[config.mk]
export PLATFORM = asap7
export DESIGN_NAME = cache_control
export DESIGN_NICKNAME = d
export VERILOG_FILES = /design/src/rtl/cache_control_pkg.sv /design/src/rtl/cache_control_sat_counter.sv /design/src/rtl/cache_control.sv
export SDC_FILE = /design/constraint.sdc
export NUM_CORES = 1
export LEC_CHECK = 0
export BUFFER_PORTS_ARGS = -buffer_cell BUFx2_ASAP7_75t_R
export CORE_MARGIN = 2.5
export CORE_UTILIZATION = 51
export CORNER = TC
export CTS_BUF_LIST = BUFx2_ASAP7_75t_R
export CTS_CLUSTER_DIAMETER = 10
export DETAILED_ROUTE_END_ITERATION = 16
export PLACE_DENSITY = 0.87
export SLEW_MARGIN = 10
export SYNTH_ARGS = -nofsm -noshare
export SYNTH_HDL_FRONTEND = slang
export SYNTH_SLANG_ARGS = --single-unit
[constraint.sdc]
# times in ps, capacitances in fF
create_clock -name clk -period 300 [get_ports clk]
set_input_delay 75 -clock clk [delete_from_list [all_inputs] [get_ports clk]]
set_output_delay 75 -clock clk [all_outputs]
set_load 0.5 [all_outputs]
[src/rtl/cache_control_pkg.sv]
// Shared types and constants for the LC-3b cache controller.
package lc3b_types;

  typedef enum logic [1:0] {
    S_IDLE  = 2'd0,
    S_WB    = 2'd1,
    S_ALLOC = 2'd2
  } lc3b_cache_state;

  localparam logic [1:0] ADDR_CPU  = 2'd0;
  localparam logic [1:0] ADDR_WAY0 = 2'd1;
  localparam logic [1:0] ADDR_WAY1 = 2'd2;

  // Writeback address select for the victim way: {tag<v>, index, 0}.
  function automatic logic [1:0] victim_addr_sel(input logic victim);
    return victim ? ADDR_WAY1 : ADDR_WAY0;
  endfunction

endpackage

[src/rtl/cache_control_sat_counter.sv]
// Saturating up-counter: counts increment pulses and sticks at all-ones.
module sat_counter #(
  parameter int width = 16
) (
  input  logic             clk,
  input  logic             rst_n,
  input  logic             i_inc,
  output logic [width-1:0] o_count
);

  logic [width-1:0] r_count;
  logic             w_full;

  assign w_full  = (r_count == {width{1'b1}});
  assign o_count = r_count;

  // Count register: clears on reset, increments on i_inc unless already saturated.
  always_ff @(posedge clk or negedge rst_n) begin
    if (!rst_n) begin
      r_count <= {width{1'b0}};
    end else if (i_inc && !w_full) begin
      r_count <= r_count + {{(width-1){1'b0}}, 1'b1};
    end else begin
      r_count <= r_count;
    end
  end

endmodule

[src/rtl/cache_control.sv]
// Sequencing FSM for the 2-way, 8-set LC-3b cache: hit handling, victim
// writeback, line allocate, plus hit/miss/writeback performance counters.
module cache_control
  import lc3b_types::*;
#(
  parameter int CNT_WIDTH = 16
) (
  input  logic                 clk,
  input  logic                 rst_n,
  input  logic                 mem_read,
  input  logic                 mem_write,
  output logic                 mem_resp,
  output logic                 pmem_read,
  output logic                 pmem_write,
  input  logic                 pmem_resp,
  input  logic                 ishit0_out,
  input  logic                 ishit1_out,
  input  logic                 dirtyarr0_out,
  input  logic                 dirtyarr1_out,
  input  logic                 lru_out,
  output logic                 datainmux_sel,
  output logic [1:0]           addressmux_sel,
  output logic                 dataarr0_write,
  output logic                 dataarr1_write,
  output logic                 valid0_write,
  output logic                 valid1_write,
  output logic                 tag0_write,
  output logic                 tag1_write,
  output logic                 dirtyarr0_write,
  output logic                 dirtyarr1_write,
  output logic                 lru_write,
  output logic [CNT_WIDTH-1:0] hit_count,
  output logic [CNT_WIDTH-1:0] miss_count,
  output logic [CNT_WIDTH-1:0] wb_count
);

  lc3b_cache_state r_state;
  lc3b_cache_state w_next_state;

  logic w_req;
  logic w_hit;
  logic w_victim;
  logic w_victim_dirty;
  logic w_hit_inc;
  logic w_miss_inc;
  logic w_wb_inc;

  assign w_req          = mem_read | mem_write;
  assign w_hit          = ishit0_out | ishit1_out;
  // LRU does not change during a miss, so the victim is stable across WB/ALLOC.
  assign w_victim       = lru_out;
  assign w_victim_dirty = w_victim ? dirtyarr1_out : dirtyarr0_out;

  // State register; reset abandons any pmem cycle in flight.
  always_ff @(posedge clk or negedge rst_n) begin
    if (!rst_n) begin
      r_state <= S_IDLE;
    end else begin
      r_state <= w_next_state;
    end
  end

  // Next-state and output decode; everything held at defaults while in reset.
  always_comb begin
    w_next_state    = r_state;
    mem_resp        = 1'b0;
    pmem_read       = 1'b0;
    pmem_write      = 1'b0;
    datainmux_sel   = 1'b0;
    addressmux_sel  = ADDR_CPU;
    dataarr0_write  = 1'b0;
    dataarr1_write  = 1'b0;
    valid0_write    = 1'b0;
    valid1_write    = 1'b0;
    tag0_write      = 1'b0;
    tag1_write      = 1'b0;
    dirtyarr0_write = 1'b0;
    dirtyarr1_write = 1'b0;
    lru_write       = 1'b0;
    w_hit_inc       = 1'b0;
    w_miss_inc      = 1'b0;
    w_wb_inc        = 1'b0;

    if (rst_n) begin
      case (r_state)
        S_IDLE: begin
          if (w_req && w_hit) begin
            mem_resp  = 1'b1;
            lru_write = 1'b1;
            w_hit_inc = 1'b1;
            if (mem_write) begin
              datainmux_sel = 1'b1;
              if (ishit0_out) begin
                dataarr0_write  = 1'b1;
                dirtyarr0_write = 1'b1;
              end else begin
                dataarr1_write  = 1'b1;
                dirtyarr1_write = 1'b1;
              end
            end else begin
              datainmux_sel = 1'b0;
            end
          end else if (w_req) begin
            w_miss_inc   = 1'b1;
            w_next_state = w_victim_dirty ? S_WB : S_ALLOC;
          end else begin
            w_next_state = S_IDLE;
          end
        end

        S_WB: begin
          pmem_write     = 1'b1;
          addressmux_sel = victim_addr_sel(w_victim);
          if (pmem_resp) begin
            w_wb_inc     = 1'b1;
            w_next_state = S_ALLOC;
          end else begin
            w_next_state = S_WB;
          end
        end

        S_ALLOC: begin
          pmem_read      = 1'b1;
          addressmux_sel = ADDR_CPU;
          datainmux_sel  = 1'b0;
          if (pmem_resp) begin
            // Dirty bit value comes from mem_write in the datapath.
            if (w_victim) begin
              dataarr1_write  = 1'b1;
              tag1_write      = 1'b1;
              valid1_write    = 1'b1;
              dirtyarr1_write = 1'b1;
            end else begin
              dataarr0_write  = 1'b1;
              tag0_write      = 1'b1;
              valid0_write    = 1'b1;
              dirtyarr0_write = 1'b1;
            end
            w_next_state = S_IDLE;
          end else begin
            w_next_state = S_ALLOC;
          end
        end

        default: begin
          w_next_state = S_IDLE;
        end
      endcase
    end else begin
      w_next_state = S_IDLE;
    end
  end

  sat_counter #(.width(CNT_WIDTH)) u_hit_cnt (
    .clk    (clk),
    .rst_n  (rst_n),
    .i_inc  (w_hit_inc),
    .o_count(hit_count)
  );

  sat_counter #(.width(CNT_WIDTH)) u_miss_cnt (
    .clk    (clk),
    .rst_n  (rst_n),
    .i_inc  (w_miss_inc),
    .o_count(miss_count)
  );

  sat_counter #(.width(CNT_WIDTH)) u_wb_cnt (
    .clk    (clk),
    .rst_n  (rst_n),
    .i_inc  (w_wb_inc),
    .o_count(wb_count)
  );

endmodule
# == Word level (Yosys, flattened, before mapping) ==
# Index checks and enable logic that the tools add are counted.
# word_totals
register_bits,50
output_inout_bits,63
word_cells,70
# classes
n_addsub,3
n_eq_ne,6
mux,47
n_bitwise,2
reduce_logical,8
# op_table
op,count
adder 16 x 1 -> 16 bit (second input constant),3
== test 16 bit (second input constant),3
two-way mux 1 bit,35
two-way mux 2 bit,9
one-hot mux 2 bit (3 select lines),1
logical AND 1 bit,4
one-hot mux 1 bit (2 select lines),2
logical NOT 1 bit,3
!= test 3 bit (second input constant),1
== test 2 x 1 -> 1 bit (second input constant),1
== test 2 bit (second input constant),1
logical NOT 2 bit,1
OR 1 bit,2

# == Logic depth before layout (Yosys ltp) ==
# Gate-level depths: netlist (run 1).
# logic_depth
word_depth,6
ltp_mapped,7
depth_no_buf,6

# == Cells and area by module ==
# Synthesis (run 1) repeated with hierarchy kept, for this count alone.
# hier_totals
hier_cells,287
area_unflattened_um2,41.261
# by_module_without_submodules
module,instances,cells_each,area_per_inst_um2
sat_counter (u_hit_cnt ...),2,83,12.539
sat_counter (u_wb_cnt),1,78,11.970
cache_control,1,43,4.214

# == Worst setup path before layout (run 1) ==
# OpenSTA, ideal clock, no wires.
# synth_timing
path_type,register to register
start,"reg u_hit_cnt.r_count[0], in the netlist u_hit_cnt.o_count[0]"
end,"reg u_hit_cnt.r_count[14], in the netlist u_hit_cnt.o_count[14]"
t_arrival_ps,272.0
required_time_ps,275.5
slack_ps,3.4
path_stages_with_launch,7
period_less_slack_ps,296.6
cell_sequence,DFFASRHQNx1 OR4x1 OR4x1 AO21x1 BUFx6f OR5x1 XNOR2x1
# synth_between
elab_chain_len,3
word_cells_on_any_way,4
classes_between,add/sub (1); eq/ne (1); reduce/logical (2)
# synth_rtl
item,line,rtl
from (decl),cache_control_sat_counter.sv:11,logic [width-1:0] r_count;
from (signal assigned),cache_control_sat_counter.sv:20,r_count <= {width{1'b0}};
from (signal assigned),cache_control_sat_counter.sv:22,"r_count <= r_count + {{(width-1){1'b0}}, 1'b1};"
from (signal assigned),cache_control_sat_counter.sv:24,r_count <= r_count;
"parallel branches: the longest is 3 deep, another holds adder 16 x 1 -> 16 bit",-,
# Several ways; the timed one is not identified.
# A chain may end at the register's enable or synchronous reset.

# == Worst setup path after layout (run 1) ==
# layout_timing
start,reg r_state[1]
end,out lru_write
# layout_between
elab_chain_len,3
# layout_rtl
item,line,rtl
from (decl),cache_control.sv:37,lc3b_cache_state r_state;
from (signal assigned),cache_control.sv:59,r_state <= w_next_state;
logical NOT 2 bit,cache_control.sv:85,case (r_state)
two-way mux 1 bit,cache_control.sv:85,
two-way mux 1 bit,cache_control.sv:84,if (rst_n) begin
to (decl),cache_control.sv:31,"output logic lru_write,"
# Every way passes these cells.

==> flow_summary.json, run 1 <==
{
  "grt_pass1_vias": 2879,
  "core_um2": 76.0,
  "avgSynthCellArea_um2": 0.145,
  "io_pins": 73,
  "die_y_um": 13.8,
  "worstPathArrival_ps": 255,
  "drtIter0Drc": 80,
  "grt_util_m2": 0.119,
  "route.m4.wl_um": 112,
  "synth_comb_area_leader": "simple AND/OR/NAND/NOR gates",
  "power_w": 0.000512,
  "fin_crit_sh": 1.10,
  "endpoint_kind": "output port",
  "grt-busiest-layer": "M2",
  "overflow": 0,
  "cts_buffer_depth": 2,
  "use_m3": 0.114,
  "grt_pass1_wl_um": 1440,
  "cts_buffers": 5,
  "synthCells": 276,
  "clk-insertion-delay-late_ps": 57,
  "synth_fa_ha_area_frac": 0,
  "rr_endpoint": "u_hit_cnt.o_count[10]",
  "p_sw_w": 0.000176,
  "root_buffer": "BUFx2",
  "wire_per_inst_um": 1.77,
  "r2r_start": "r_state[1]",
  "nets": 460,
  "setup_violations": 29,
  "cp.required_ps": 225,
  "gr-usage-m4": 0.0292,
  "num_vias": 3087,
  "dpl.hpwl_um": 736,
  "port_buffers": 72,
  "status": "finished with violations",
  "yosys_warnings": 1,
  "synth_compound_gate_area_share": 0.0746,
  "numPlacedInstances": 497,
  "grt.total_usage": 0.0568,
  "hold_violations": 0,
  "yosys.area_share.simple": 0.242,
  "peakVddDrop_mv": 3.31,
  "violations": "negative setup slack",
  "crit_fanout": 3,
  "ys.flop_type": "DFFASRHQNx1",
  "num-fill-cells": 408,
  "criticalPathCategory": "reg -> out",
  "clkPwrFrac": 0.158,
  "rsz0062_at_grt": "true",
  "sw_frac_of_total": 0.344,
  "dieArea_um2": 192,
  "pwr-share-seq": 0.436,
  "start_util": 0.525,
  "clock_sinks": 50,
  "cts_tree": "built",
  "vias_per_cell": 5.99,
  "max_cap_viol_count": 0,
  "power.leakage_nw": 48.6,
  "h-tree-depth": 2,
  "syn_to_final_growth_pct": 36.8,
  "wl_m3_um": 440,
  "internal_power_w": 0.000336,
  "ant_nets": 0,
  "netlist_area_um2": 39.9,
  "dr.pass1.iters": 4,
  "drv_slew": 0,
  "layout_setup_ws_ps": -29.7,
  "reg2reg_slack_ps": -17,
  "finalClockSkew_ps": 6.03,
  "synth_cell_types": 25,
  "grt_max_degree": 55,
  "synth-xor-area-share": 0.122,
  "max_freq_mhz": 3030,
  "hold_path.class": "in -> async",
  "cp-start-kind": "flop",
  "row_count": 32,
  "wl_m2_um": 326,
  "cp_slowest_stage_delay_ps": 74,
  "wirelength_um": 913,
  "worstRegToRegCells": 9,
  "crit_top_cell": "BUFx3",
  "tightest_slew_ps": 67.7,
  "path_cells": "BUFx3 > NAND2x2 > OR3x1 > INVx1 > BUFx3 > BUFx3",
  "ys_seq_area_frac": 0.475,
  "synthArstFlopShare": 1.00,
  "synth-seq-cells": 50,
  "slew_headroom": 0.788,
  "min_period_ps": 330,
  "drc": 0,
  "clkSlewWorstSetupHoldPaths_ps": 43,
  "power_density_nw_per_um2": 9390,
  "chipWidth_um": 13.8,
  "diodes": 0,
  "pwr-share-comb": 0.406,
  "crit_slowest_cell": "DFFASRHQNx1",
  "final_cells": 515,
  "drive_gt1_frac": 0.439,
  "gp_congestion": 0.549
}
[metrics by stage]
step                setup slack [ps]  hold WS (ps)  utilization  cell area, um2  setup TNS [ps]
floorplan                       3.45          53.8            -            42.0               0
global placement               -5.78          58.8        0.688            52.3           -5.94
detailed placement             -9.53          59.0        0.688            52.3           -20.0
CTS                            -29.4          36.0        0.714            54.3            -345
global route                   -39.7          34.5        0.718            54.6            -595
finish                         -29.7          33.8        0.718            54.6            -343
[cells by family (layout without fill, tap and decap cells)]
logic type / after synthesis / count (layout)
other: 1 / 50
and+or+nand+nor: 101 / 101
buffers and inverters: 67 / 193
xor gates and xnor gates: 30 / 30
DFF: 50 / 50
AOI/OAI and AO/OA: 27 / 27
[placed cells by master (no fill, tap or decap), types with 3 or more instances in the layout]
cell          n
BUFx3        58
OR3x1        22
AND2x2        9
NAND2x1       6
OAI21x1       4
AND3x1        7
OR2x2         8
OR5x1         4
NOR3x1        4
XNOR2x2      26
TIEHIx1      50
NOR2x1       10
XNOR2x1       4
OA21x2        8
BUFx2        68
INVx2         3
AOI21x1       8
OR4x1        21
INVx1        58
DFFASRHQNx1  50
BUFx6f        5
[synth_stat cells (2+ instances only)]
library cell / number / area share
NOR3x1: 4 / 0.016
OAI21x1: 4 / 0.012
AND4x1: 2 / 0.0051
AO21x1: 3 / 0.0066
OR3x1: 22 / 0.048
OR5x1: 4 / 0.012
OA211x2: 2 / 0.0058
DFFASRHQNx1: 50 / 0.48
AND2x2: 9 / 0.020
INVx1: 58 / 0.064
AOI21x1: 8 / 0.023
OR2x2: 9 / 0.020
OR4x1: 21 / 0.054
AND3x1: 9 / 0.020
OR4x2: 2 / 0.0058
BUFx6f: 3 / 0.011
XNOR2x1: 4 / 0.018
NAND2x1: 7 / 0.015
BUFx2: 6 / 0.011
XNOR2x2: 26 / 0.10
OA21x2: 8 / 0.020
NOR2x1: 12 / 0.026
[power by group through the flow]
| stage | combinational, W | sequential, W | clock (W) |
|---|---|---|---|
| 2_1_floorplan | 0.0000977 | 0.000239 | 0 |
| 3_3_place_gp | 0.000198 | 0.000229 | 0 |
| 3_5_place_dp | 0.000200 | 0.000230 | 0 |
| 4_1_cts | 0.000211 | 0.000224 | 0.0000827 |
| 5_1_grt | 0.000220 | 0.000226 | 0.0000873 |
| 6_report | 0.000208 | 0.000224 | 0.0000807 |
[what timing repair did]
action | CTS | global route
hold endpoints to repair | 0 | 0
setup buffers | 8 | 2
gates resized for setup | 19 | 2
pin swaps | 21 | 21
endpoints found under the setup margin | 14 | 41
hold buffers | 0 | 0
[layer usage]
| metal | vias up | part of all wire |
|---|---|---|
| M4 | 39 | 0.12 |
| M5 | 0 | 0.037 |
| M1 | 1182 | - |
| M3 | 200 | 0.48 |
| M6 | 0 | 0 |
| M2 | 1666 | 0.36 |
| M7 | - | 0 |
[layout make-up]
type / count / area [um2] / share of cell area
Timing Repair Buffer: 127 / 10.6 / 0.194
Tie cell: 50 / 2.19 / 0.0401
Clock inverter: 3 / 0.175 / 0.00321
Clock buffer: 5 / 0.365 / 0.00668
Tap cell: 64 / 1.87 / 0.0342
Inverter: 58 / 2.54 / 0.0465
Multi-Input combinational cell: 158 / 17.9 / 0.328
Sequential cell: 50 / 19.0 / 0.347
[worst max-delay path, delay by kind of cell, from the launching register on]
kind / cells / cell delay (ps)
DFF: 1 / 74
buffers and inverters: 4 / 77
and+or+nand+nor: 2 / 46
[worst max path at each step]
stage                                        to                 start  cells after the start
after floorplan           u_hit_cnt.o_count[14]  u_hit_cnt.o_count[0]                      6
after global placement    u_hit_cnt.o_count[14]                 rst_n                      6
after detailed placement  u_hit_cnt.o_count[14]                 rst_n                      6
after CTS                        dataarr0_write            r_state[0]                      5
after global routing                  lru_write            r_state[1]                      6
final                                 lru_write            r_state[1]                      6
[registers in the layout, summed over array words and instances (netlist names)]
name	flops
r_state	2
u_hit_cnt.o_count	16
u_miss_cnt.o_count	16
u_wb_cnt.o_count	16
Power figures use the tool's default switching activity.
==> run 2: changes to the inputs <==
--- a/config.mk
+++ b/config.mk
@@ -12,7 +12,9 @@
 export CTS_BUF_LIST = BUFx2_ASAP7_75t_R
 export CTS_CLUSTER_DIAMETER = 10
 export DETAILED_ROUTE_END_ITERATION = 16
+export GPL_ROUTABILITY_DRIVEN = 0
 export PLACE_DENSITY = 0.87
+export SKIP_LAST_GASP = 1
 export SLEW_MARGIN = 10
 export SYNTH_ARGS = -nofsm -noshare
 export SYNTH_HDL_FRONTEND = slang
==> run 2 against run 1 <==
Net effect:
- the run still ends with negative setup slack unresolved
- hold slack lost 5.4 ps
- first-iteration DRC count grew 3.8%
- count of clock-buffer cells in the layout is the same
- setup slack lost 0.80 ps
- clock skew grew 0.59 ps
- sequential share of layout area is essentially flat
- non-clock buffer count is the same
- register-to-register slack lost 2 ps
- clock power grew 1%
- final cell count is the same
- wire length grew 1.5%
- critical path type unchanged
- largest cell class unchanged
==> flow_summary.json, run 2 (synthesis gave the netlist of run 1 again) <==
{
  "status": "finished with violations",
  "violations": "negative setup slack",
  "grt_pass1_vias": 2899,
  "power_density_nw_per_um2": 9400,
  "place_ws_ps": -9.53,
  "clk-insertion-delay-late_ps": 57,
  "grt_max_degree": 55,
  "clock_sinks": 50,
  "final_common_cell": "BUFx2",
  "fin_crit_sh": 1.10,
  "min_period_ps": 330,
  "endpoint_kind": "output port",
  "worstPathArrival_ps": 255,
  "syn_to_final_growth_pct": 36.9,
  "hold_violations": 0,
  "row_count": 32,
  "start_util": 0.525,
  "peakVddDrop_mv": 3.30,
  "drive_gt1_frac": 0.439,
  "grt_pass1_wl_um": 1440,
  "startpoint": "r_state[1]",
  "regArea_um2": 19.0,
  "core_um2": 76.0,
  "tightest_slew_ps": 122,
  "vias_per_cell": 5.97,
  "wire_per_inst_um": 1.80,
  "slew_headroom": 0.619,
  "port_buffers": 72,
  "crit_top_cell": "BUFx3",
  "path_buf_inv": 4,
  "chipWidth_um": 13.8,
  "power_w": 0.000513,
  "crit_family": "buffers and inverters",
  "num_vias": 3075,
  "die_y_um": 13.8,
  "hold_path.class": "in -> async",
  "cts_hold_buf": 0,
  "cp_slowest_stage_delay_ps": 75,
  "nets": 460,
  "cp.required_ps": 225,
  "cts_tree": "built",
  "setup_violations": 31,
  "path_cells": "BUFx3 > NAND2x2 > OR3x1 > INVx1 > BUFx3 > BUFx3",
  "cp-start-kind": "flop",
  "ant_nets": 0,
  "clkSlewWorstSetupHoldPaths_ps": 45,
  "r2r_start": "r_state[1]",
  "final_cell_mix": "BUFx2 (69), INVx1 (58), BUFx3 (56)",
  "drtIter0Drc": 83,
  "grt.total_usage": 0.0569,
  "dpl.hpwl_um": 736,
  "max_freq_mhz": 3030,
  "overflow": 0,
  "drv_slew": 0,
  "criticalPathCategory": "reg -> out",
  "dieArea_um2": 192,
  "power.leakage_nw": 48.6,
  "layout_setup_ws_ps": -30.5,
  "finalClockSkew_ps": 6.61,
  "diodes": 0,
  "crit_fanout": 3,
  "rsz0062_at_grt": "true",
  "dr.pass1.iters": 4,
  "multiInputGateArea_um2": 17.9,
  "root_buffer": "BUFx2",
  "max_cap_viol_count": 0,
  "h-tree-depth": 2,
  "num-fill-cells": 403,
  "io_pins": 73,
  "wirelength_um": 927,
  "crit_slowest_cell": "DFFASRHQNx1",
  "cts_buffers": 5,
  "final_core_util": 0.718,
  "cts_buffer_depth": 2,
  "drc": 0
}
[run 2: cell types whose count changed in the layout (fill, tap and decap cells not counted)]
cell,before,now
BUFx4f,0,1
BUFx3,58,56
BUFx2,68,69
[run 2: worst paths after layout]
kind                            slack [ps]                    end  cells past startpoint
max in group asynchronous              219  u_miss_cnt.o_count[4]                      2
worst min-delay path                    28  u_miss_cnt.o_count[8]                      2
worst max register to register         -19  u_hit_cnt.o_count[10]                      9
worst min register to register          57   u_wb_cnt.o_count[15]                      1
worst max-delay path                   -30              lru_write                      6
min in group clk                        55             r_state[0]                      4
[run 2: where the power goes]
part,switching [W],internal [W],total (W)
registers,0.0000217,0.000202,0.000224
clock network,0.0000617,0.0000198,0.0000815
logic,0.0000935,0.000114,0.000208
total,0.000177,0.000336,0.000513
[run 2: layer usage]
layer | GRT usage | vias up | wire length [um]
M1 | - | 1182 | -
M2 | 0.116 | 1651 | 319
M3 | 0.115 | 201 | 458
M4 | 0.0311 | 39 | 118
M5 | 0.0146 | 2 | 30
M6 | 0 | 0 | 0
M7 | 0 | - | 0
[run 2: worst register-to-register path, stage delays in order (launching register included)]
cell and delay, ps:
DFFASRHQNx1 75, BUFx3 26, NAND2x2 11, BUFx6f 20, BUFx6f 18, OR4x1 40, BUFx3 24, OR3x1 30
OR3x1 29, XNOR2x2 29
[run 2: stage by stage]
step,cells,hold WS (ps),cell area [um2],setup TNS [ps]
after floorplan,325,53.8,42.0,0
after detailed placement,497,59.0,52.3,-20.0
final,515,28.4,54.6,-372
after global placement,497,58.8,52.3,-5.94
after CTS,513,36.0,54.1,-569
after global routing,515,31.5,54.6,-611
[run 2: repair_timing]
action,CTS,global route
cloned,0,0
resized for setup,11,10
setup endpoints to repair,14,48
setup buffers,8,2
pin swaps,3,36
[run 2: final cells by class]
| class | instances | area share |
|---|---|---|
| repair buffers | 127 | 0.194 |
| clock buffers | 5 | 0.00668 |
| multi-input cells | 158 | 0.328 |
| tie cells | 50 | 0.0401 |
| inverters | 58 | 0.0465 |
| flip-flops and latches | 50 | 0.347 |
| well taps | 64 | 0.0342 |
| clock inverters | 3 | 0.00320 |
==> run 3: changes to the inputs <==
==> constraint.sdc (replaced) <==
# times in ps, capacitances in fF
create_clock -name clk -period 300 [get_ports clk]
set_input_delay 75 -clock clk [delete_from_list [all_inputs] [get_ports clk]]
set_output_delay 75 -clock clk [all_outputs]
set_load 1 [all_outputs]
==> run 3 against run 2 <==
Net effect:
- hold slack worse by 0.62 ps
- the flow still finishes with violations (negative setup slack)
- sequential power barely moved
- critical endpoint is now mem_resp
- fmax decreased by 0.67%
- largest cell class unchanged
- final cell count grew 0.78%
- register-to-register slack got worse by 3 ps
- cell area rose by 1.6%
- non-clock buffer count up 4
==> flow_summary.json, run 3 (synthesis gave the netlist of run 1 again) <==
{
  "cp_slowest_stage_delay_ps": 71,
  "setup_violations": 34,
  "grt_pass1_vias": 2986,
  "core_um2": 76.0,
  "hold_path.class": "in -> async",
  "power.leakage_nw": 50.2,
  "cts_buffers": 5,
  "dr.pass1.iters": 3,
  "syn_to_final_growth_pct": 39.0,
  "worstRegToRegCells": 8,
  "grt_pass1_wl_um": 1510,
  "cts_tree": "built",
  "io_pins": 73,
  "num_vias": 3153,
  "status": "finished with violations",
  "power_w": 0.000535,
  "chipWidth_um": 13.8,
  "num-fill-cells": 378,
  "whs_ps": 27.8,
  "dpl.hpwl_um": 752,
  "wire_per_inst_um": 1.88,
  "max_freq_mhz": 3010,
  "start_util": 0.525,
  "max_cap_viol_count": 0,
  "slew_headroom": 0.716,
  "cts_buffer_depth": 2,
  "criticalPathCategory": "reg -> out",
  "reg2reg_slack_ps": -22,
  "layout_setup_ws_ps": -32.7,
  "cp.required_ps": 225,
  "final_cells": 519,
  "grt.total_usage": 0.0597,
  "peakVddDrop_mv": 3.44,
  "dieArea_um2": 192,
  "diodes": 0,
  "endpoint_kind": "output port",
  "root_buffer": "BUFx2",
  "clk-insertion-delay-late_ps": 59,
  "vias_per_cell": 6.08,
  "rsz0062_at_grt": "true",
  "wirelength_um": 974,
  "crit_slowest_cell": "DFFASRHQNx1",
  "power_density_nw_per_um2": 9640,
  "hold_violations": 0,
  "numPlacedInstances": 497,
  "crit_fanout": 4,
  "finalClockSkew_ps": 7.43,
  "worstPathArrival_ps": 258,
  "die_y_um": 13.8,
  "cp-start-kind": "flop",
  "grt_max_degree": 29,
  "violations": "negative setup slack",
  "final_cell_mix": "BUFx2 (64), BUFx3 (59), INVx1 (58)",
  "crit_top_cell": "BUFx3",
  "fin_crit_sh": 1.11,
  "ant_nets": 0,
  "overflow": 0,
  "min_period_ps": 333,
  "drv_slew": 0,
  "totalNegativeSetupSlack_ps": -468,
  "path_cells": "BUFx3 > NAND2x2 > OR3x1 > INVx1 > BUFx3 > BUFx6f",
  "drive_gt1_frac": 0.444,
  "clock_sinks": 50,
  "h-tree-depth": 2,
  "tightest_slew_ps": 90.8,
  "clkSlewWorstSetupHoldPaths_ps": 47,
  "drtIter0Drc": 75,
  "nets": 464,
  "row_count": 32,
  "final_common_cell": "BUFx2",
  "port_buffers": 72,
  "drc": 0
}
==> run 3: cell count changes in the layout (fill, tap and decap cells not counted), moves of 2 or more <==
cell and delta:
BUFx6f +7, BUFx2 -5, BUFx3 +3, INVx2 -2
==> run 3: final timing paths <==
kind,from,endpoint
worst max-delay path,r_state[1],mem_resp
worst min-delay path,rst_n,u_miss_cnt.o_count[9]
worst max register to register,r_state[1],u_miss_cnt.o_count[7]
worst min register to register,u_miss_cnt.o_count[15],u_miss_cnt.o_count[15]
max in group asynchronous,rst_n,u_hit_cnt.o_count[0]
min in group clk,mem_read,r_state[1]
==> run 3: timing repair <==
item                                   CTS  global route
setup buffers                           12             2
setup endpoints to repair               15            43
gates resized for setup                 26            11
hold buffers                             0             0
pin swaps                                5            30
endpoints found under the hold margin    0             0
==> run 3: per-stage QoR <==
stage          instance area [um2]  utilization  setup slack, ps
2_1_floorplan                 42.0            -             2.70
5_1_grt                       55.5        0.729            -42.3
3_3_place_gp                  52.3        0.687            -5.71
6_report                      55.5        0.729            -32.7
4_1_cts                       54.9        0.722            -33.1
3_5_place_dp                  52.3        0.687            -8.15
==> run 3: area by class of cell <==
type	count	area (um2)	area share
sequential	50	19.0	0.342
multi-input combinational	158	18.0	0.324
timing repair buffer	131	11.3	0.204
inverter	58	2.54	0.0457
tie	50	2.19	0.0394
tap	64	1.87	0.0336
clock buffer	5	0.365	0.00657
clock inverter	3	0.248	0.00447
==> run 3: where the power goes <==
part	total, W	internal [W]	switching (W)
registers	0.000224	0.000202	0.0000222
clock network	0.0000887	0.0000220	0.0000668
logic	0.000222	0.000119	0.000103
==> run 3: layer usage <==
layer  part of all wire  global-route usage  wire length [um]
M5                0.033              0.0154                32
M4                 0.12              0.0280               120
M2                 0.34               0.125               335
M3                 0.50               0.122               485
M6                    0                   0                 0
M7                    0                   0                 0
==> run 3: worst max-delay path: cells and delay by family, from the launching register on <==
kind / cells / cell delay, ps
flip-flops: 1 / 71
buffers and inverters: 4 / 79
AND/OR/NAND/NOR: 2 / 48
